This design was run with a modified .lib file in place of the original IHP SG13G2 PDK's. Gate delays, capacitances and power were changed (see the excerpt below), so these are not the results of the original IHP SG13G2. The PDK's .lef, .gds and wire RC files are unchanged.

[src/rtl/multi_timer_pkg.sv]
// Shared types for the multi-channel timer: command opcodes and channel states.
package multi_timer_pkg;

  typedef enum logic [1:0] {
    CMD_START     = 2'd0,
    CMD_PAUSE     = 2'd1,
    CMD_CLEAR     = 2'd2,
    CMD_SET_LIMIT = 2'd3
  } cmd_op_t;

  typedef enum logic [1:0] {
    ST_IDLE   = 2'd0,
    ST_RUN    = 2'd1,
    ST_PAUSED = 2'd2,
    ST_DONE   = 2'd3
  } ch_state_t;

endpackage

[src/rtl/timer_channel.sv]
// One timer channel: run/pause/clear FSM, tick counter, programmable limit and a
// sticky expired flag. Optional macro MULTI_TIMER_AUTORELOAD_EN turns the
// stop-at-limit behaviour into reload-to-zero while staying in RUN.
module timer_channel
  import multi_timer_pkg::*;
#(
  parameter int unsigned TIMER_WIDTH = 16
) (
  input  logic                   clk,
  input  logic                   rst_n,
  input  logic                   i_tick,
  input  logic                   i_cmd_valid,
  input  cmd_op_t                i_cmd_op,
  input  logic [TIMER_WIDTH-1:0] i_cmd_data,
  output logic [TIMER_WIDTH-1:0] o_time,
  output logic                   o_running,
  output logic                   o_expired
);

  ch_state_t              r_state, w_state_next;
  logic [TIMER_WIDTH-1:0] r_count, w_count_next;
  logic [TIMER_WIDTH-1:0] r_limit, w_limit_next;
  logic                   r_expired, w_expired_next;

  logic                   w_cmd_blocks_inc;
  logic                   w_inc;
  logic [TIMER_WIDTH-1:0] w_count_inc;
  logic                   w_hit;

  // A PAUSE or CLEAR on this edge wins over a tick; START in RUN does not.
  assign w_cmd_blocks_inc = i_cmd_valid && ((i_cmd_op == CMD_PAUSE) || (i_cmd_op == CMD_CLEAR));
  assign w_inc            = i_tick && (r_state == ST_RUN) && !w_cmd_blocks_inc;
  assign w_count_inc      = r_count + TIMER_WIDTH'(1);
  // Limit 0 means unlimited; compare uses the limit held before this edge.
  assign w_hit            = (r_limit != '0) && (w_count_inc == r_limit);

  // State register
  always_ff @(posedge clk or negedge rst_n) begin
    if (!rst_n) begin
      r_state <= ST_IDLE;
    end else begin
      r_state <= w_state_next;
    end
  end

  // Count, limit and expired registers
  always_ff @(posedge clk or negedge rst_n) begin
    if (!rst_n) begin
      r_count   <= '0;
      r_limit   <= '0;
      r_expired <= 1'b0;
    end else begin
      r_count   <= w_count_next;
      r_limit   <= w_limit_next;
      r_expired <= w_expired_next;
    end
  end

  // Next state: tick increment first, then the command overrides it
  always_comb begin
    w_state_next   = r_state;
    w_count_next   = r_count;
    w_limit_next   = r_limit;
    w_expired_next = r_expired;

    if (w_inc) begin
      if (w_hit) begin
        w_expired_next = 1'b1;
`ifdef MULTI_TIMER_AUTORELOAD_EN
        w_count_next   = '0;
`else
        w_count_next   = r_limit;
        w_state_next   = ST_DONE;
`endif
      end else begin
        w_count_next = w_count_inc;
      end
    end

    if (i_cmd_valid) begin
      unique case (i_cmd_op)
        CMD_START: begin
          if ((r_state == ST_IDLE) || (r_state == ST_PAUSED)) begin
            w_state_next = ST_RUN;
          end
        end
        CMD_PAUSE: begin
          if (r_state == ST_RUN) begin
            w_state_next = ST_PAUSED;
          end
        end
        CMD_CLEAR: begin
          w_state_next   = ST_IDLE;
          w_count_next   = '0;
          w_expired_next = 1'b0;
        end
        CMD_SET_LIMIT: begin
          w_limit_next = i_cmd_data;
        end
      endcase
    end
  end

  // Outputs derive from registers only
  always_comb begin
    o_time    = r_count;
    o_running = (r_state == ST_RUN);
    o_expired = r_expired;
  end

endmodule

[src/rtl/multi_timer.sv]
// Multi-channel timer: shared prescaler producing a tick every TICK_DIV cycles,
// command decode and N_CH timer_channel instances. Build option
// MULTI_TIMER_AUTORELOAD_EN selects auto-reload at the limit.
module multi_timer
  import multi_timer_pkg::*;
#(
  parameter int unsigned N_CH        = 4,
  parameter int unsigned TIMER_WIDTH = 16,
  parameter int unsigned TICK_DIV    = 100_000_000,
  localparam int unsigned CH_W       = (N_CH > 1) ? $clog2(N_CH) : 1
) (
  input  logic                        clk,
  input  logic                        rst_n,
  input  logic                        i_cmd_valid,
  input  logic [CH_W-1:0]             i_cmd_ch,
  input  logic [1:0]                  i_cmd_op,
  input  logic [TIMER_WIDTH-1:0]      i_cmd_data,
  output logic                        o_tick,
  output logic [N_CH*TIMER_WIDTH-1:0] o_time,
  output logic [N_CH-1:0]             o_running,
  output logic [N_CH-1:0]             o_expired
);

  localparam int unsigned PW = $clog2(TICK_DIV);
  localparam logic [PW-1:0] PRESC_LAST = PW'(TICK_DIV - 1);

  logic [PW-1:0] r_presc;
  logic          r_tick;
  logic          w_tick_edge;
  cmd_op_t       w_cmd_op;

  assign w_tick_edge = (r_presc == PRESC_LAST);
  assign w_cmd_op    = cmd_op_t'(i_cmd_op);
  assign o_tick      = r_tick;

  // Prescaler and tick pulse; commands never touch the phase
  always_ff @(posedge clk or negedge rst_n) begin
    if (!rst_n) begin
      r_presc <= '0;
      r_tick  <= 1'b0;
    end else begin
      r_presc <= w_tick_edge ? '0 : r_presc + PW'(1);
      r_tick  <= w_tick_edge;
    end
  end

  for (genvar k = 0; k < N_CH; k++) begin : g_ch
    logic w_sel;

    // Out-of-range channel indices never match any k
    assign w_sel = i_cmd_valid && (i_cmd_ch == CH_W'(k));

    timer_channel #(
      .TIMER_WIDTH(TIMER_WIDTH)
    ) u_ch (
      .clk        (clk),
      .rst_n      (rst_n),
      .i_tick     (w_tick_edge),
      .i_cmd_valid(w_sel),
      .i_cmd_op   (w_cmd_op),
      .i_cmd_data (i_cmd_data),
      .o_time     (o_time[k*TIMER_WIDTH +: TIMER_WIDTH]),
      .o_running  (o_running[k]),
      .o_expired  (o_expired[k])
    );
  end

endmodule
[config.mk]
export PLATFORM = ihp-sg13g2
export DESIGN_NAME = multi_timer
export DESIGN_NICKNAME = d
export VERILOG_FILES = /design/src/rtl/multi_timer_pkg.sv /design/src/rtl/timer_channel.sv /design/src/rtl/multi_timer.sv
export SDC_FILE = /design/constraint.sdc
export NUM_CORES = 1
export LEC_CHECK = 0
export ABC_AREA = 1
export BUFFER_PORTS_ARGS = -buffer_cell sg13g2_buf_4
export CAP_MARGIN = 0
export CORE_MARGIN = 20
export CORE_UTILIZATION = 35
export DETAILED_ROUTE_END_ITERATION = 6
export LIB_FILES = /design/modified/sg13g2_stdcell_typ_1p20V_25C.lib
export PLACE_DENSITY = 0.53
export RECOVER_POWER = 25
export SLEW_MARGIN = 5
export SYNTH_ARGS = -nofsm -noshare
export SYNTH_HDL_FRONTEND = slang
export SYNTH_SLANG_ARGS = --single-unit
[constraint.sdc]
create_clock -name clk -period 3.1 [get_ports clk]
set_input_delay 0 -clock clk [delete_from_list [all_inputs] [get_ports clk]]
set_output_delay 0 -clock clk [all_outputs]
set_load 0.1 [all_outputs]
[ihp-sg13g2_excerpts/config.mk]
# Excerpt of ihp-sg13g2/config.mk
# The design's config.mk overrides what is set with ?=.
export DONT_USE_CELLS += \
sg13g2_lgcp_1 \
sg13g2_sighold \
sg13g2_slgcp_1 \
sg13g2_dfrbp_2
export MIN_ROUTING_LAYER    ?= Metal2
export MAX_ROUTING_LAYER    ?= Metal5
[ihp-sg13g2_excerpts/tech.lef]
# Excerpt of ihp-sg13g2/lef/sg13g2_tech.lef
LAYER Metal1
  TYPE ROUTING ;
  DIRECTION HORIZONTAL ;
  PITCH 0.42 ;
  WIDTH 0.16 ;
END Metal1
LAYER Metal2
  TYPE ROUTING ;
  DIRECTION VERTICAL ;
  PITCH 0.48 ;
  WIDTH 0.20 ;
END Metal2
LAYER Metal3
  TYPE ROUTING ;
  DIRECTION HORIZONTAL ;
  PITCH 0.42 ;
  WIDTH 0.20 ;
END Metal3
LAYER Metal4
  TYPE ROUTING ;
  DIRECTION VERTICAL ;
  PITCH 0.48 ;
  WIDTH 0.20 ;
END Metal4
LAYER Metal5
  TYPE ROUTING ;
  DIRECTION HORIZONTAL ;
  PITCH 0.42 ;
  WIDTH 0.20 ;
END Metal5
# Excerpt of ihp-sg13g2/lef/sg13g2_stdcell.lef
SITE CoreSite
  CLASS CORE ;
  SIZE 0.48 BY 3.78 ;
END CoreSite
[ihp-sg13g2_excerpts/setRC.tcl]
# Excerpt of ihp-sg13g2/setRC.tcl
# Resistance in kohm and capacitance in pF, per um of wire. Final timing uses extracted values instead.
set_layer_rc -layer Metal2 -resistance 2.53519E-03 -capacitance 1.69121E-04
set_layer_rc -layer Metal3 -resistance 1.54329E-03 -capacitance 1.82832E-04
set_layer_rc -layer Metal4 -resistance 6.31424E-04 -capacitance 1.66454E-04
set_layer_rc -layer Metal5 -resistance 6.84051E-04 -capacitance 8.57431E-05
set_wire_rc -signal -resistance 2.07259E-03 -capacitance 1.73072E-04
set_wire_rc -clock -resistance 2.48603E-03 -capacitance 1.44812E-04
[ihp-sg13g2_excerpts/modified/cells.lib]
/* modified .lib: these are not the original PDK's values */
/* An excerpt, not the whole library; the values are the modified ones that the flow read. Cells:
   for some kinds of gate, the type with the most instances after synthesis of the first run. Some
   cells of the worst setup path after layout of the first run are included. Delay tables are given
   for some arcs of that path, cut to the rows and columns near its slews and loads. Of an arc's
   conditions, only those that set its delay on the path are kept. The other tables are samples, cut
   to their first index points. Other cells, attributes and tables are omitted. */
/* /design/modified/sg13g2_stdcell_typ_1p20V_25C.lib (modified) */
library (sg13g2_stdcell_typ_1p20V_25C) {
  delay_model : table_lookup;
  capacitive_load_unit (1,pf);
  leakage_power_unit : "1pW";
  time_unit : "1ns";
  voltage_unit : "1V";
  nom_voltage : 1.2;
  power_lut_template (POWER_7x7ds1) {
    variable_1 : input_transition_time;
    variable_2 : total_output_net_capacitance;
  }
  lu_table_template (TIMING_DELAY_7x7ds1) {
    variable_1 : input_net_transition;
    variable_2 : total_output_net_capacitance;
  }
  power_lut_template (passive_POWER_7x1ds1) {
    variable_1 : input_transition_time;
  }
  cell (sg13g2_a21oi_1) {
    area : 9.072;
    cell_leakage_power : 196.9;
    pin (Y) {
      direction : "output";
      function : "!((A1*A2)+B1)";
      timing () {
        related_pin : "A1";
        timing_sense : negative_unate;
        timing_type : combinational;
        cell_rise (TIMING_DELAY_7x7ds1) {
          index_1 ("0.0186, 0.0966, 0.174");
          index_2 ("0.001, 0.0234");
          values ( \
            "0.0684889, 0.260906", \
            "0.106066, 0.308297", \
            "0.126635, 0.34814" \
          );
        }
      }
    }
    pin (A1) {
      direction : "input";
      capacitance : 0.00217002;
    }
    pin (A2) {
      direction : "input";
      capacitance : 0.00219563;
    }
    pin (B1) {
      direction : "input";
      capacitance : 0.00207237;
    }
  }
  cell (sg13g2_and2_1) {
    area : 9.072;
    cell_leakage_power : 177.517;
    pin (X) {
      direction : "output";
      function : "(A*B)";
      timing () {
        related_pin : "A";
        timing_sense : positive_unate;
        timing_type : combinational;
        cell_rise (TIMING_DELAY_7x7ds1) {
          index_1 ("0.0186, 0.0966, 0.174");
          index_2 ("0.001, 0.0234");
          values ( \
            "0.0749162, 0.152643", \
            "0.111291, 0.190117", \
            "0.13516, 0.21492" \
          );
        }
      }
    }
    pin (A) {
      direction : "input";
      capacitance : 0.00239001;
    }
    pin (B) {
      direction : "input";
      capacitance : 0.00238395;
    }
  }
  cell (sg13g2_buf_1) {
    area : 7.2576;
    cell_leakage_power : 182.023;
    pin (X) {
      direction : "output";
      function : "A";
      timing () {
        related_pin : "A";
        timing_sense : positive_unate;
        timing_type : combinational;
        cell_fall (TIMING_DELAY_7x7ds1) {
          index_1 ("0.0966, 0.174");
          index_2 ("0.0234, 0.039, 0.0648");
          values ( \
            "0.129344, 0.161147, 0.213418", \
            "0.148752, 0.180655, 0.233065" \
          );
        }
      }
    }
    pin (A) {
      direction : "input";
      capacitance : 0.00205968;
    }
  }
  cell (sg13g2_dfrbpq_1) {
    area : 48.9888;
    cell_leakage_power : 643.25;
    pin (Q) {
      direction : "output";
      function : "IQ";
      timing () {
        related_pin : "CLK";
        timing_sense : non_unate;
        timing_type : rising_edge;
        cell_rise (TIMING_DELAY_7x7ds1) {
          index_1 ("0.0186, 0.0966, 0.174");
          index_2 ("0.001, 0.0234, 0.039, 0.0648");
          values ( \
            "0.232905, 0.330118, 0.394659, 0.501746", \
            "0.288886, 0.386956, 0.45167, 0.558223", \
            "0.327132, 0.425023, 0.48972, 0.596256" \
          );
        }
      }
    }
    pin (CLK) {
      direction : "input";
      capacitance : 0.00204956;
      internal_power () {
        rise_power (passive_POWER_7x1ds1) {
          index_1 ("0.0186, 0.0966");
          values ( \
            "0.0151341, 0.0146049" \
          );
        }
      }
    }
    pin (D) {
      direction : "input";
      capacitance : 0.00105052;
    }
    pin (RESET_B) {
      direction : "input";
      capacitance : 0.00376413;
    }
    ff (IQ,IQN) {
      clear : "RESET_B'";
      clocked_on : "CLK";
      next_state : "D";
    }
  }
  cell (sg13g2_inv_1) {
    area : 5.4432;
    cell_leakage_power : 113.406;
    pin (Y) {
      direction : "output";
      function : "!(A)";
      timing () {
        related_pin : "A";
        timing_sense : negative_unate;
        timing_type : combinational;
        cell_rise (TIMING_DELAY_7x7ds1) {
          index_1 ("0.0186, 0.0966, 0.174");
          index_2 ("0.001, 0.0234");
          values ( \
            "0.0285849, 0.118007", \
            "0.0553684, 0.177057", \
            "0.0687484, 0.223832" \
          );
        }
      }
    }
    pin (A) {
      direction : "input";
      capacitance : 0.00255203;
    }
  }
  cell (sg13g2_mux2_1) {
    area : 18.144;
    cell_leakage_power : 288.217;
    pin (X) {
      direction : "output";
      function : "(!S*A0)+(S*A1)";
      timing () {
        related_pin : "A0";
        timing_sense : positive_unate;
        timing_type : combinational;
        cell_rise (TIMING_DELAY_7x7ds1) {
          index_1 ("0.0186, 0.0966");
          index_2 ("0.001, 0.0234, 0.039");
          values ( \
            "0.0715415, 0.135491, 0.175688", \
            "0.103701, 0.167952, 0.208236" \
          );
        }
      }
    }
    pin (A0) {
      direction : "input";
      capacitance : 0.00241908;
    }
    pin (A1) {
      direction : "input";
      capacitance : 0.00250961;
    }
    pin (S) {
      direction : "input";
      capacitance : 0.00439377;
    }
  }
  cell (sg13g2_nand2_1) {
    area : 7.2576;
    cell_leakage_power : 100.745;
    pin (Y) {
      direction : "output";
      function : "!(A*B)";
    }
    pin (A) {
      direction : "input";
      capacitance : 0.00297251;
    }
    pin (B) {
      direction : "input";
      capacitance : 0.00306746;
    }
  }
  cell (sg13g2_nand3_1) {
    area : 9.072;
    pin (Y) {
      direction : "output";
      function : "!(A*B*C)";
      timing () {
        related_pin : "A";
        timing_sense : negative_unate;
        timing_type : combinational;
        cell_fall (TIMING_DELAY_7x7ds1) {
          index_1 ("0.0186, 0.0966, 0.174, 0.3294, 0.6408");
          index_2 ("0.001, 0.0234");
          values ( \
            "0.0597443, 0.24513", \
            "0.094412, 0.29523", \
            "0.116461, 0.343167", \
            "0.147079, 0.423242", \
            "0.191553, 0.546297" \
          );
        }
      }
    }
    pin (A) {
      direction : "input";
      capacitance : 0.00296616;
    }
    pin (B) {
      direction : "input";
      capacitance : 0.00309977;
    }
    pin (C) {
      direction : "input";
      capacitance : 0.00306855;
    }
  }
  cell (sg13g2_nor2_1) {
    area : 7.2576;
    cell_leakage_power : 76.2896;
    pin (Y) {
      direction : "output";
      function : "!(A+B)";
      timing () {
        related_pin : "B";
        timing_sense : negative_unate;
        timing_type : combinational;
        cell_rise (TIMING_DELAY_7x7ds1) {
          index_1 ("0.0186, 0.0966, 0.174, 0.3294, 0.6408");
          index_2 ("0.001, 0.0234");
          values ( \
            "0.0414691, 0.196424", \
            "0.0682324, 0.23773", \
            "0.0826888, 0.276645", \
            "0.102418, 0.344993", \
            "0.128978, 0.447711" \
          );
        }
      }
      internal_power () {
        related_pin : "B";
        rise_power (POWER_7x7ds1) {
          index_1 ("0.0186, 0.0966");
          index_2 ("0.001, 0.0234, 0.039");
          values ( \
            "0.00191086, 0.00226826, 0.00227041", \
            "0.0018395, 0.00205158, 0.00208197" \
          );
        }
      }
    }
    pin (A) {
      direction : "input";
      capacitance : 0.00304068;
    }
    pin (B) {
      direction : "input";
      capacitance : 0.00291906;
    }
  }
  cell (sg13g2_o21ai_1) {
    area : 9.072;
    cell_leakage_power : 200.091;
    pin (Y) {
      direction : "output";
      function : "!((A1+A2)*B1)";
      timing () {
        related_pin : "A2";
        timing_sense : negative_unate;
        timing_type : combinational;
        cell_rise (TIMING_DELAY_7x7ds1) {
          index_1 ("0.0186, 0.0966");
          index_2 ("0.001, 0.0234, 0.039");
          values ( \
            "0.0655019, 0.242328, 0.362584", \
            "0.0984451, 0.282231, 0.402882" \
          );
        }
      }
    }
    pin (A1) {
      direction : "input";
      capacitance : 0.00252866;
    }
    pin (A2) {
      direction : "input";
      capacitance : 0.00250545;
    }
    pin (B1) {
      direction : "input";
      capacitance : 0.00240722;
    }
  }
  cell (sg13g2_xnor2_1) {
    area : 14.5152;
    cell_leakage_power : 179.186;
    pin (Y) {
      direction : "output";
      function : "!(A^B)";
      timing () {
        related_pin : "B";
        timing_sense : positive_unate;
        timing_type : combinational;
        when : "A";
        cell_rise (TIMING_DELAY_7x7ds1) {
          index_1 ("0.0966, 0.174, 0.3294");
          index_2 ("0.001, 0.0234");
          values ( \
            "0.106351, 0.178782", \
            "0.12898, 0.202358", \
            "0.160943, 0.236968" \
          );
        }
      }
      timing () {
        related_pin : "B";
        timing_sense : non_unate;
        timing_type : combinational;
        cell_rise (TIMING_DELAY_7x7ds1) {
          index_1 ("0.0966, 0.174");
          index_2 ("0.001, 0.0234");
          values ( \
            "0.0799654, 0.229196", \
            "0.0987783, 0.265527" \
          );
        }
      }
      internal_power () {
        related_pin : "B";
        rise_power (POWER_7x7ds1) {
          index_1 ("0.0186, 0.0966");
          index_2 ("0.001, 0.0234");
          values ( \
            "0.00644327, 0.0064165", \
            "0.00617015, 0.00629785" \
          );
        }
      }
    }
    pin (A) {
      direction : "input";
      capacitance : 0.00416012;
    }
    pin (B) {
      direction : "input";
      capacitance : 0.00376535;
    }
  }
}
The following results are with the modified .lib, not the original.
### Word level (Yosys, flattened, before mapping)

Cells that the tools add are included.

* bits in registers: 168
* input port bits: 23
* output and inout bits: 73
* word-level logic and storage cells: 142

* add/sub/neg operators: 5
* eq/ne operators: 19
* mux-type cells: 57
* reduce and logical (&&, ||, !) cells: 43

Operators by type and width (number)
* $mux 16: 16
* $add 16x1->16 const B: 4
* $eq 16x16->1: 4
* $reduce_bool 16->1: 4
* $mux 2: 20
* $add 27x1->27 const B: 1
* $eq 27x27->1 const B: 1
* $mux 27: 1
* $pmux 2 s3: 4
* $logic_and 1x1->1: 20
* $eq 2x2->1 const B: 8
* $mux 1: 16
* $eq 2x1->1 const B: 6
* $logic_not 2->1: 6
* $reduce_and 2->1: 4
* $logic_or 1x1->1: 5
* $logic_not 1->1: 4

### Depth between registers and ports, before layout

Gate-level depths: netlist of the first run.

* depth after elaboration: 9
* depth in mapped cells: 16
* depth with buffers taken out: 16

### Modules after synthesis

A second synthesis of the first run with hierarchy kept.

* cells, all modules: 1003
* area total of the unflattened synthesis: 16057.3 um2

By module, submodules not included
* timer_channel (g_ch[1].u_ch ...): times used 3, cells each 216, area each 3407.4 um2, sequential area each 1714.6 um2
* timer_channel (g_ch[0].u_ch): times used 1, cells each 217, area each 3478.2 um2, sequential area each 1714.6 um2
* multi_timer: times used 1, cells each 138, area each 2356.9 um2, sequential area each 1371.7 um2

### Worst setup path after synthesis of the first run

Ideal clock, no wire load.

* path kind: reg-to-reg
* start: register g_ch[3].u_ch.r_count[0]
* end: register g_ch[3].u_ch.r_state[1]
* library setup time: 192 ps
* arrival time: 2859 ps
* required time: 2908 ps
* path slack: 49 ps
* cell stages (with the launch flop): 14
* buffers on the path: 0
* period minus slack after synthesis: 3051 ps
* path through: dfrbpq_1 > nand2_1 > nor3_2 > nand3_1 > nor3_2 > nand3_1 > nor3_1 > nand2_1 > nor3_1 > xnor2_1 > xnor2_1 > nor3_1 > nor2_1 > o21ai_1

* cells in the longest elaborated chain, start to end: 8
* elaborated cells between the ends (all ways): 9
* those cells by class: add/sub (1); eq/ne (1); mux (6); reduce/logical (1)

Ends and longest elaborated chain
* start, declared: line timer_channel.sv:21 `logic [TIMER_WIDTH-1:0] r_count, w_count_next;`
* start signal, assigned: line timer_channel.sv:53 `r_count <= w_count_next;`
* $add 16x1->16 *: line timer_channel.sv:33 `assign w_count_inc = r_count + TIMER_WIDTH'(1);`
* $eq 16x16->1 *: line timer_channel.sv:35 `assign w_hit = (r_limit != '0) && (w_count_inc == r_limit);`
* $logic_and 1x1->1 *: line timer_channel.sv:35
* $mux 2 *: line timer_channel.sv:67 `if (w_hit) begin`
* $mux 2 *: line timer_channel.sv:66 `if (w_inc) begin`
* $mux 2, on equally long branches: line timer_channel.sv:88, timer_channel.sv:83
* $pmux 2 s3: line timer_channel.sv:81 `unique case (i_cmd_op)`
* $mux 2 *: line timer_channel.sv:80 `if (i_cmd_valid) begin`
* net g_ch[3].u_ch.w_state_next[1]: line timer_channel.sv:20 `ch_state_t r_state, w_state_next;`
* end signal, assigned: line timer_channel.sv:42 `r_state <= w_state_next;`
* end, declared: line timer_channel.sv:20

Mark *: on every way through the listed nets, which the timed path passes. The rest lies on a longest branch.
A chain may end at the register's enable or synchronous reset.

### Worst setup path in the final report of the first run

* start: register g_ch[2].u_ch.r_count[0]
* end: register g_ch[2].u_ch.r_state[1]

* cells in the longest elaborated chain, start to end: 8
* elaborated cells between the ends (all ways): 9
* those cells by class: add/sub (1); eq/ne (1); mux (6); reduce/logical (1)

Ends and longest elaborated chain (line)
* start, declared: timer_channel.sv:21
* start signal, assigned: timer_channel.sv:53
* $add 16x1->16 *: timer_channel.sv:33
* $eq 16x16->1 *: timer_channel.sv:35
* $logic_and 1x1->1 *: timer_channel.sv:35
* $mux 2 *: timer_channel.sv:67
* $mux 2 *: timer_channel.sv:66
* $mux 2, on equally long branches: timer_channel.sv:88, timer_channel.sv:83
* $pmux 2 s3: timer_channel.sv:81
* $mux 2 *: timer_channel.sv:80
* net g_ch[2].u_ch.w_state_next[1]: timer_channel.sv:20
* end signal, assigned: timer_channel.sv:42
* end, declared: timer_channel.sv:20

Marks and branches as above.

### Cells and area after synthesis of the first run, for the excerpt's cell types

Cells by type
* dfrbpq_1: number 168, area of all instances 8230.1 um2
* nor2_1: number 152, area of all instances 1103.2 um2
* inv_1: number 141, area of all instances 767.5 um2
* a21oi_1: number 113, area of all instances 1025.1 um2
* o21ai_1: number 101, area of all instances 916.3 um2
* xnor2_1: number 94, area of all instances 1364.4 um2
* nand2_1: number 78, area of all instances 566.1 um2
* buf_1: number 39, area of all instances 283.0 um2
* nand3_1: number 32, area of all instances 290.3 um2
* and2_1: number 6, area of all instances 54.4 um2
* mux2_1: number 1, area of all instances 18.1 um2
* types not in the excerpt (14): number 158, area of all instances 1767.2 um2
* all cells: number 1083, area of all instances 16385.8 um2

### Cell delays on the worst setup path of the routed design of the first run

Loads are pin plus wire capacitance. Wire resistance can move a delay away from a plain table lookup.

* path kind: reg-to-reg
* clock arrival at the launching flip-flop: 0.3177 ns

Arcs
* dfrbpq_1: timing arc CLK->Q, transitions rise->rise, input wire delay 0.0000 ns, input slew 0.0220 ns, load 0.0281 pF, cell delay 0.3519 ns
* nand2_1: timing arc A->Y, transitions rise->fall, input wire delay 0.0004 ns, input slew 0.1783 ns, load 0.0146 pF, cell delay 0.2030 ns
* nor3_2: timing arc C->Y, transitions fall->rise, input wire delay 0.0002 ns, input slew 0.1636 ns, load 0.0176 pF, cell delay 0.1923 ns
* nand3_1: timing arc A->Y, transitions rise->fall, input wire delay 0.0002 ns, input slew 0.1823 ns, load 0.0026 pF, cell delay 0.1342 ns
* buf_1: timing arc A->X, transitions fall->fall, input wire delay 0.0000 ns, input slew 0.1010 ns, load 0.0252 pF, cell delay 0.1338 ns
* nor3_2: timing arc C->Y, transitions fall->rise, input wire delay 0.0005 ns, input slew 0.0769 ns, load 0.0152 pF, cell delay 0.1511 ns
* nand3_1: timing arc A->Y, transitions rise->fall, input wire delay 0.0002 ns, input slew 0.1544 ns, load 0.0223 pF, cell delay 0.3199 ns
* nor2_1: timing arc B->Y, transitions fall->rise, input wire delay 0.0002 ns, input slew 0.2960 ns, load 0.0044 pF, cell delay 0.1333 ns
* xnor2_1: timing arc B->Y, transitions rise->rise, input wire delay 0.0000 ns, input slew 0.1155 ns, load 0.0102 pF, cell delay 0.1473 ns
* xnor2_1: timing arc B->Y, transitions rise->rise, input wire delay 0.0001 ns, input slew 0.1275 ns, load 0.0037 pF, cell delay 0.1242 ns
* nand2_1: timing arc A->Y, transitions rise->fall, input wire delay 0.0000 ns, input slew 0.0817 ns, load 0.0054 pF, cell delay 0.0953 ns
* nor2_1: timing arc B->Y, transitions fall->rise, input wire delay 0.0000 ns, input slew 0.0706 ns, load 0.0066 pF, cell delay 0.1004 ns
* nand3_1: timing arc A->Y, transitions rise->fall, input wire delay 0.0001 ns, input slew 0.0914 ns, load 0.0046 pF, cell delay 0.1237 ns
* nor3_1: timing arc C->Y, transitions fall->rise, input wire delay 0.0000 ns, input slew 0.0975 ns, load 0.0098 pF, cell delay 0.1881 ns
* nor2_1: timing arc B->Y, transitions rise->fall, input wire delay 0.0001 ns, input slew 0.1890 ns, load 0.0047 pF, cell delay 0.0852 ns
* o21ai_1: timing arc A2->Y, transitions fall->rise, input wire delay 0.0000 ns, input slew 0.0591 ns, load 0.0030 pF, cell delay 0.0983 ns

* arrival time: 2.9017 ns
* required time: 3.2179 ns
* path slack: 0.3163 ns

The following results are with the modified .lib, not the original.
==> impl_metrics.env, run 1 <==
export IMPL_min_period_ns=2.78
export IMPL_leakage_nw=1880
export IMPL_fin_skew_ns=0.00677
export IMPL_numCtsBuffers=49
export IMPL_r2r_end="g_ch[2].u_ch.r_state[1]"
export IMPL_max_freq_mhz=359
export IMPL_row_count=56
export IMPL_clkTransAtPathRegs_ns=0.02
export IMPL_synthCells=1083
export IMPL_synth_top_area_cell="dfrbpq_1"
export IMPL_hold_start="i_cmd_ch[1]"
export IMPL_htree_levels=5
export IMPL_vias=7679
export IMPL_critPathRequiredTime_ns=3.22
export IMPL_ys_ff_latch=168
export IMPL_drc_errors=0
export IMPL_rr_startpoint="g_ch[2].u_ch.o_time[0]"
export IMPL_syn_area_per_cell_um2=15.1
export IMPL_taps=0
export IMPL_start_util_pct=35.8
export IMPL_tns_ns=0
export IMPL_syn_nets=1106
export IMPL_synth_ff_type="dfrbpq_1"
export IMPL_rsz0062_at_grt="false"
export IMPL_drt_vias_per_instance=5.96
export IMPL_final_antenna_net_count=0
export IMPL_ys_top_cells_by_area="dfrbpq_1, xnor2_1, nor2_1"
export IMPL_setup_worst_path_start_class="register"
export IMPL_cellPowerDensity_nw_per_um2=394
export IMPL_maxCapViolations=0
export IMPL_finalSetupViolations=0
export IMPL_wl_mm=35.0
export IMPL_r2r_slack_ns=0.32
export IMPL_diodes=0
export IMPL_avgRoutedWirePerCell_um=27.1
export IMPL_routed_top_layer="Metal5"
export IMPL_synth_distinct_cells=25
export IMPL_drt_iter0_markers=231
export IMPL_drive_above_1_share_pct=10.5
export IMPL_grt_pass1_vias=8015
export IMPL_fp_dieW_um=256
export IMPL_synth_common_cells="dfrbpq_1, nor2_1, inv_1"
export IMPL_cts_tree="done"
export IMPL_slew_violations=0
export IMPL_grt_max_degree=17
export IMPL_drt_pass1_iterations=4
export IMPL_ys_warn_count=1
export IMPL_dp_slack_ns=0.250
export IMPL_min_path_cells=4
export IMPL_synthesis_area_um2=16400
export IMPL_metal3_length_mm=16.1
export IMPL_multi_input_area_um2=7120
export IMPL_min_period_over_period_pct=89.8
export IMPL_antenna_found_initial=0
export IMPL_yosysSeqAreaShare_pct=50.2
export IMPL_finish_net_count=1306
export IMPL_grt_use_total_pct=7.14
export IMPL_dieArea_um2=65700
export IMPL_layout_setup_ws_ns=0.316
export IMPL_die_y_um=256
export IMPL_worst_r2r_cell_count=15
export IMPL_io_buffers=95
export IMPL_yosys_cell_count_top_type="dfrbpq_1"
export IMPL_arrival_ns=2.90
export IMPL_status="finished with violations"
export IMPL_cts_root_buf="buf_8"
export IMPL_ioPinCount=96
export IMPL_whs_endpoint="g_ch[1].u_ch.r_state[0]"
export IMPL_areaGrowthSynthToFinish_pct=19.8
export IMPL_grt_pass1_wl_mm=53.9
export IMPL_layout_area_seq_um2=8230
export IMPL_hold_viol=0
export IMPL_hold_class="input port to register"
export IMPL_worst_slew_pin_slew_ns=0.585
export IMPL_insertion_delay_ns=0.32
export IMPL_cts_buffer_depth=3
export IMPL_netlist_area_leader_share_pct=50.2
export IMPL_drv_fanout=1
export IMPL_critPathMaxFanout=5
export IMPL_crit_path_end_kind="register"
export IMPL_cts_sinks=168
export IMPL_path_class="register to register"
export IMPL_fill_cells=2828
export IMPL_peakVddDrop_mv=6.97
export IMPL_overflow=0
export IMPL_core_um2=45700
export IMPL_hpwl_mm=27.5
export IMPL_wl_metal4_um=516
export IMPL_relSlewSlack_pct=76.7
export IMPL_hold_ws_ns=0.0750
export IMPL_metal2Wirelength_mm=18.3
export IMPL_gp_congestion=0.489
export IMPL_violations="max-fanout violations"
==> registers in the layout, indices dropped and copies added (netlist names) <==
signal / cells
g_ch.u_ch.r_state: 8
g_ch.u_ch.o_time: 64
r_presc: 27
g_ch.u_ch.r_limit: 64
g_ch.u_ch.o_expired: 4
o_tick: 1
==> final cells by class <==
class / instances / area share, %
flip-flops and latches: 168 / 41.9
repair buffers: 188 / 9.88
multi-input cells: 734 / 36.3
clock buffers: 57 / 7.96
inverters: 142 / 3.97
==> placed cells by master, fill, tap and decap left out <==
cell / instances
nand4_1: 7
dlygate4sd3_1: 16
nor4_2: 1
nand2_2: 3
nor3_2: 14
nand2b_1: 11
buf_1: 120
a21oi_1: 113
inv_1: 141
nor3_1: 49
nand2b_2: 1
xnor2_1: 94
buf_4: 59
and2_1: 6
buf_2: 1
nand2_1: 78
inv_4: 1
nor2b_2: 2
buf_8: 33
nor2_1: 152
nand3b_1: 4
buf_16: 16
nor2_2: 4
xor2_1: 23
nand3_1: 32
mux2_1: 1
nor4_1: 12
nor2b_1: 18
o21ai_1: 101
dfrbpq_1: 168
a221oi_1: 8
==> power by group <==
group	switching, mW	internal (mW)
clock	0.650	1.40
combinational	0.670	0.316
sequential	0.164	4.54
total	1.48	6.25
==> critical path, cell delays in order (launching register included) <==
cell	delay (ns)
dfrbpq_1	0.35
nand2_1	0.20
nor3_2	0.19
nand3_1	0.13
buf_1	0.13
nor3_2	0.15
nand3_1	0.32
nor2_1	0.13
xnor2_1	0.15
xnor2_1	0.12
nand2_1	0.10
nor2_1	0.10
nand3_1	0.12
nor3_1	0.19
nor2_1	0.09
o21ai_1	0.10
==> routing by layer <==
metal | vias up | global-route usage [%]
Metal1 | 4068 | -
Metal2 | 3518 | 17.3
Metal3 | 89 | 11.8
Metal4 | 4 | 0.0266
Metal5 | - | 0
==> stage by stage <==
stage          total power [mW]  util [%]  instance area [um^2]  cells
4_1_cts                    7.81      43.4                 19800   1284
2_1_floorplan              5.42         -                 16400   1083
3_5_place_dp               5.74      39.4                 18000   1211
6_report                   7.74      42.9                 19600   1289
3_3_place_gp               5.74      39.4                 18000   1211
5_1_grt                    7.98      42.9                 19600   1289
==> worst max-delay path by stage <==
| stage | end | from |
|---|---|---|
| after floorplan | g_ch[3].u_ch.r_state[1] | g_ch[3].u_ch.o_time[0] |
| after global placement | g_ch[0].u_ch.r_state[1] | g_ch[0].u_ch.o_time[0] |
| after detailed placement | g_ch[3].u_ch.r_state[1] | g_ch[3].u_ch.o_time[0] |
| after CTS | g_ch[3].u_ch.r_state[1] | g_ch[3].u_ch.o_time[0] |
| after global routing | g_ch[3].u_ch.r_state[1] | g_ch[3].u_ch.o_time[0] |
| final | g_ch[2].u_ch.r_state[1] | g_ch[2].u_ch.o_time[0] |
==> logic make-up after synthesis <==
kind of cell           Yosys count  synth area share [%]
flip-flops                     168                  50.2
AND/OR/NAND/NOR                394                  20.3
XOR/XNOR                       117                  10.4
AO/OA/AOI/OAI                  222                  12.6
multiplexers                     1                 0.111
buffers and inverters          181                  6.48
==> timing repair <==
item                       4_1_cts  5_1_grt
hold endpoints to repair        35        0
gates resized for setup          0        3
hold buffers                    16        0
setup buffers                    0        5
setup endpoints to repair        0        6
(Power assumes the default switching activity.)
==> inputs of run 2 (changes only) <==
Settings changed: ABC_AREA 1 to default, PLACE_DENSITY 0.53 to 0.52.
The following results are with the modified .lib, not the original.
==> run 2 against run 1 <==
The run still ends with max-fanout violations unresolved. Largest cell class is now multi-input gates. Clock power hardly changed. Worst hold slack worse by 0.038 ns. Register-to-register slack better by 0.098 ns. Clock skew is 0.00078 ns lower. Highest routed layer unchanged. Final area is 4.9% higher. Sequential power is 3% lower. Final cell count is 7.5% lower.
==> impl_metrics.env, run 2 <==
export IMPL_status="finished with violations"
export IMPL_violations="max-fanout violations"
export IMPL_fill_cells=3071
export IMPL_hold_viol=0
export IMPL_htree_levels=5
export IMPL_layout_common_cells="dfrbpq_1, nor2_1, buf_1, buf_4, xnor2_1"
export IMPL_drc_errors=0
export IMPL_core_um2=50300
export IMPL_relSlewSlack_pct=78.6
export IMPL_insertion_delay_ns=0.32
export IMPL_dp_slack_ns=0.460
export IMPL_tns_ns=0
export IMPL_areaGrowthSynthToFinish_pct=15.0
export IMPL_hpwl_mm=28.8
export IMPL_cts_tree="done"
export IMPL_rr_startpoint="r_presc[0]"
export IMPL_peakVddDrop_mv=8.30
export IMPL_dieArea_um2=70800
export IMPL_min_period_over_period_pct=86.6
export IMPL_ys_top_cells_by_area="dfrbpq_1, mux2_1, xnor2_1"
export IMPL_drt_iter0_markers=335
export IMPL_yosys_cell_count_top_type="dfrbpq_1"
export IMPL_numCtsBuffers=49
export IMPL_synth_mux_area_share_pct=7.61
export IMPL_die_y_um=266
export IMPL_hold_class="input port to register"
export IMPL_synth_simple_gate_area_share_pct=23.5
export IMPL_final_antenna_net_count=0
export IMPL_crit_path_end_kind="register"
export IMPL_fin_skew_ns=0.00599
export IMPL_drive_above_1_share_pct=12.3
export IMPL_start_util_pct=35.6
export IMPL_cts_post_setup_buffers_inserted=0
export IMPL_finalNonFillerCells=1192
export IMPL_drt_vias_per_instance=6.36
export IMPL_critPathRequiredTime_ns=3.18
export IMPL_synthCells=1047
export IMPL_multi_input_area_um2=8490
export IMPL_syn_nets=1070
export IMPL_slew_violations=0
export IMPL_grt_use_total_pct=7.17
export IMPL_min_period_ns=2.69
export IMPL_synth_xor_area_share_pct=11.8
export IMPL_finalSetupViolations=0
export IMPL_vias=7587
export IMPL_layout_setup_ws_ns=0.414
export IMPL_synth_ff_type="dfrbpq_1"
export IMPL_rsz0062_at_grt="false"
export IMPL_synth_top_area_cell="dfrbpq_1"
export IMPL_dp_cells=1117
export IMPL_layout_area_seq_um2=8230
export IMPL_synthesis_area_um2=17900
export IMPL_setup_worst_path_start_class="register"
export IMPL_ys_ff_latch=168
export IMPL_row_count=59
export IMPL_critPathMaxFanout=6
export IMPL_max_freq_mhz=372
export IMPL_synth_comb_area_leader="simple AND/OR/NAND/NOR gates"
export IMPL_cts_buffer_depth=3
export IMPL_maxCapViolations=0
export IMPL_finish_net_count=1209
export IMPL_ioPinCount=96
export IMPL_arrival_ns=2.76
export IMPL_synth_common_cells="dfrbpq_1, nor2_1, xnor2_1"
export IMPL_cts_resized=0
export IMPL_cellPowerDensity_nw_per_um2=349
export IMPL_antenna_found_initial=0
export IMPL_io_buffers=95
export IMPL_grt_pass1_vias=7972
export IMPL_layout_commonest_cell="dfrbpq_1"
export IMPL_taps=0
export IMPL_drv_fanout=1
export IMPL_netlist_area_leader_share_pct=46.0
export IMPL_worst_slew_pin_slew_ns=0.538
export IMPL_synth_distinct_cells=36
export IMPL_yosysSeqAreaShare_pct=46.0
export IMPL_diodes=0
export IMPL_grt_pass1_wl_mm=57.6
export IMPL_r2r_end="g_ch[2].u_ch.r_state[1]"
export IMPL_wl_mm=38.0
export IMPL_avgRoutedWirePerCell_um=31.9
export IMPL_ys_warn_count=1
export IMPL_fp_dieW_um=266
export IMPL_synth_compound_area_share_pct=4.53
export IMPL_r2r_slack_ns=0.41
export IMPL_drt_pass1_iterations=4
export IMPL_final_core_util_pct=40.9
export IMPL_grt_max_degree=17
export IMPL_worst_r2r_cell_count=7
export IMPL_cts_sinks=168
export IMPL_cp_endpoint="g_ch[2].u_ch.r_state[1]"
export IMPL_clkTransAtPathRegs_ns=0.02
export IMPL_syn_area_per_cell_um2=17.1
export IMPL_path_class="register to register"
export IMPL_leakage_nw=2120
export IMPL_critPathLaunch="r_presc[0]"
export IMPL_cts_root_buf="buf_8"
export IMPL_overflow=0
export IMPL_gp_congestion=0.490
export IMPL_min_path_cells=4
run 2: cell count changes in the layout (fill, tap and decap cells not counted), sizes merged, moves of 12 or more:
cell,before,now
a21oi,113,24
nor2,156,115
xnor2,94,74
and3,0,16
nor4,13,48
nand4,7,33
and4,0,12
xor2,23,71
o21ai,101,31
nor3,63,33
nand2,81,59
mux2,1,73
inv,142,35
run 2: area by class of cell:
| cell class | count | share of cell area (%) |
|---|---|---|
| clock buffers | 57 | 7.59 |
| flip-flops and latches | 168 | 40.0 |
| inverters | 35 | 0.925 |
| multi-input cells | 746 | 41.2 |
| repair buffers | 186 | 10.3 |
run 2: cell families after synthesis:
logic type / Yosys count
flops: 168
xor+xnor: 145
buf+inv: 133
mux: 74
simple gates: 448
compound gates: 79
run 2: report_power, final:
part / switching [mW] / internal (mW)
Sequential: 0.163 / 4.38
Clock: 0.659 / 1.40
Combinational: 0.294 / 0.291
run 2: worst min path at each step:
stage                   startpoint                       end  slack, ns
finish                 i_cmd_op[1]   g_ch[0].u_ch.r_state[1]       0.04
global route           i_cmd_op[1]   g_ch[0].u_ch.r_state[1]       0.03
CTS                    i_cmd_op[1]   g_ch[0].u_ch.r_state[1]       0.02
detailed placement  i_cmd_data[11]  g_ch[2].u_ch.r_limit[11]       0.24
global placement     i_cmd_data[3]   g_ch[3].u_ch.r_limit[3]       0.24
floorplan            i_cmd_data[5]   g_ch[0].u_ch.r_limit[5]       0.12
run 2: per-stage QoR:
step           instance area [um^2]  hold slack (ns)  power [mW]
5_1_grt                       20600           0.0308        7.40
6_report                      20600           0.0369        7.19
4_1_cts                       20700           0.0188        7.22
3_5_place_dp                  18800            0.243        5.15
2_1_floorplan                 17900            0.124        4.95
3_3_place_gp                  18800            0.237        5.14
run 2: repair_timing:
| action | 4_1_cts | 5_1_grt |
|---|---|---|
| endpoints found under the hold margin | 69 | 0 |
| hold buffers | 18 | 0 |
| endpoints found under the setup margin | 0 | 0 |
run 2: critical path, cell delays in order, from the launching register on:
cell      delay, ns
dfrbpq_1       0.32
and4_1         0.28
nand4_1        0.53
nor4_2         0.33
nand4_1        0.23
nor4_2         0.32
nand4_1        0.21
a221oi_1       0.23
run 2: metal layers:
layer / routed length (um) / track usage (%)
Metal4: 802 / 0.160
Metal3: 16800 / 11.6
Metal2: 20500 / 17.6
Metal5: 20 / 0
==> inputs of run 3 (changes only) <==
Settings changed: CORE_UTILIZATION 35 to 40, PLACE_DENSITY 0.52 to 0.58.
The following results are with the modified .lib, not the original.
==> run 3 against run 2 <==
The run still ends with max-fanout violations unresolved. Wire length down 3.6%. Global-route usage up 0.57 points. Fmax up 4.8%. Critical path depth up 2. Largest cell class unchanged. Largest power group unchanged. Final area up 0.25%. Clock skew up 0.00069 ns.
==> impl_metrics.env, run 3 (synthesized netlist as in run 2, its figures left out) <==
export IMPL_status="finished with violations"
export IMPL_violations="max-fanout violations"
export IMPL_min_period_over_period_pct=82.7
export IMPL_cts_sinks=168
export IMPL_finish_net_count=1207
export IMPL_vias=7598
export IMPL_insertion_delay_ns=0.32
export IMPL_finalSetupViolations=0
export IMPL_slowest_delay_ns=0.38
export IMPL_layout_commonest_cell="dfrbpq_1"
export IMPL_gp_congestion=0.499
export IMPL_drive_above_1_share_pct=13.1
export IMPL_grt_pass1_wl_mm=55.7
export IMPL_overflow=0
export IMPL_htree_levels=5
export IMPL_critPathRequiredTime_ns=3.19
export IMPL_areaGrowthSynthToFinish_pct=15.3
export IMPL_tns_ns=0
export IMPL_cts_root_buf="buf_8"
export IMPL_rsz0062_at_grt="false"
export IMPL_fin_skew_ns=0.00668
export IMPL_finalNonFillerCells=1190
export IMPL_fp_dieW_um=252
export IMPL_cts_buffer_depth=3
export IMPL_dieArea_um2=63300
export IMPL_p_comb_share_pct=8.2
export IMPL_leakage_nw=1720
export IMPL_pwr_share_seq_pct=63.2
export IMPL_avgRoutedWirePerCell_um=30.8
export IMPL_gr_max_usage_layer="Metal2"
export IMPL_cellPowerDensity_nw_per_um2=348
export IMPL_power_switching_mw=1.11
export IMPL_maxCapViolations=0
export IMPL_wl_mm=36.7
export IMPL_peakVddDrop_mv=6.88
export IMPL_crit_path_end_kind="register"
export IMPL_die_y_um=252
export IMPL_antenna_found_initial=0
export IMPL_max_freq_mhz=390
export IMPL_hold_class="input port to register"
export IMPL_diodes=0
export IMPL_hpwl_mm=27.5
export IMPL_grt_max_degree=17
export IMPL_min_period_ns=2.56
export IMPL_cts_resized=0
export IMPL_numCtsBuffers=49
export IMPL_core_um2=43900
export IMPL_io_buffers=95
export IMPL_drt_pass1_iterations=4
export IMPL_drv_fanout=1
export IMPL_drt_vias_per_instance=6.38
export IMPL_layout_common_cells="dfrbpq_1, nor2_1, buf_4, buf_1, xnor2_1"
export IMPL_grt_pass1_vias=7839
export IMPL_setup_worst_path_start_class="register"
export IMPL_path_class="register to register"
export IMPL_critPathSlowestCell="nand4_1"
export IMPL_p_sw_share_pct=15.5
export IMPL_cts_tree="done"
export IMPL_path_delay_family="simple AND/OR/NAND/NOR gates"
export IMPL_slew_violations=0
export IMPL_ioPinCount=96
export IMPL_arrival_ns=2.65
export IMPL_final_antenna_net_count=0
export IMPL_drt_iter0_markers=236
export IMPL_grt_use_total_pct=7.74
export IMPL_relSlewSlack_pct=78.0
export IMPL_clkTransAtPathRegs_ns=0.02
export IMPL_start_util_pct=40.8
export IMPL_use_metal4_pct=0.0139
export IMPL_worst_slew_pin_slew_ns=0.551
export IMPL_use_metal3_pct=12.6
export IMPL_worstPathCellList="and4_1 > nand4_1 > buf_1 > nor4_1 > buf_1 > nor2b_1 > and4_1 > a221oi_1 > nor4_1"
export IMPL_p_int_mw=6.07
export IMPL_critPathMaxFanout=6
export IMPL_dp_cells=1115
export IMPL_grtUsagemetal2_pct=19.0
export IMPL_hold_viol=0
export IMPL_row_count=55
export IMPL_clkPwrFrac_pct=28.6
export IMPL_path_buf_inv=2
export IMPL_drc_errors=0
export IMPL_taps=0
## run 3: cell types whose count changed in the layout (fill, tap and decap cells not counted)
cell | before | now
buf_1 | 92 | 81
buf_4 | 83 | 92
## run 3: timing repair
item,CTS,global route
hold endpoints to repair,66,0
endpoints found under the setup margin,0,0
hold buffers,18,0
setup buffers,0,0
## run 3: layer usage
layer   routed length [um]  vias to the layer above
Metal1                   -                     3978
Metal2               19500                     3513
Metal3               16600                      105
Metal4                 598                        2
Metal5                  11                        -
## run 3: path summary, 6_finish.rpt
path,startpoint,endpoint,slack [ns],cells past startpoint
min reg2reg,r_presc[3],r_presc[3],0.40,1
min in group asynchronous,rst_n,g_ch[2].u_ch.o_time[10],0.35,2
max reg2reg,r_presc[0],g_ch[1].u_ch.r_state[1],0.54,9
min,i_cmd_op[1],g_ch[0].u_ch.r_state[1],0.03,4
max in group asynchronous,rst_n,g_ch[1].u_ch.o_time[8],1.96,6
max,r_presc[0],g_ch[1].u_ch.r_state[1],0.54,9
## run 3: area by class of cell
cell class / count / area, um^2
Sequential cell: 168 / 8230
Inverter: 35 / 191
Timing Repair Buffer: 184 / 2170
Fill cell: 2522 / 23300
Clock buffer: 57 / 1560
Multi-Input combinational cell: 746 / 8490
## run 3: power groups by stage
stage,Combinational (mW),Clock (mW),Sequential (mW)
after global placement,0.567,0,4.57
final,0.588,2.05,4.54
after global routing,0.647,2.18,4.57
after CTS,0.590,2.07,4.54
after detailed placement,0.574,0,4.57
after floorplan,0.429,0,4.52
## run 3: worst register-to-register path, delay by kind of cell, from the launching register on
| family | cells | stage delay (ns) |
|---|---|---|
| AND/OR/NAND/NOR | 6 | 1.55 |
| AO/OA/AOI/OAI | 1 | 0.16 |
| buffers and inverters | 2 | 0.32 |
| flip-flops | 1 | 0.32 |
## run 3: per-stage QoR
step / utilization [%] / power (mW) / area, um^2 / hold WS, ns / worst slack (ns)
after floorplan: - / 4.95 / 17900 / 0.124 / 0.564
after global placement: 42.8 / 5.14 / 18800 / 0.240 / 0.710
after detailed placement: 42.8 / 5.15 / 18800 / 0.239 / 0.546
after CTS: 47.1 / 7.21 / 20700 / 0.00340 / 0.533
after global routing: 47.0 / 7.39 / 20600 / 0.0182 / 0.330
final: 47.0 / 7.18 / 20600 / 0.0329 / 0.537
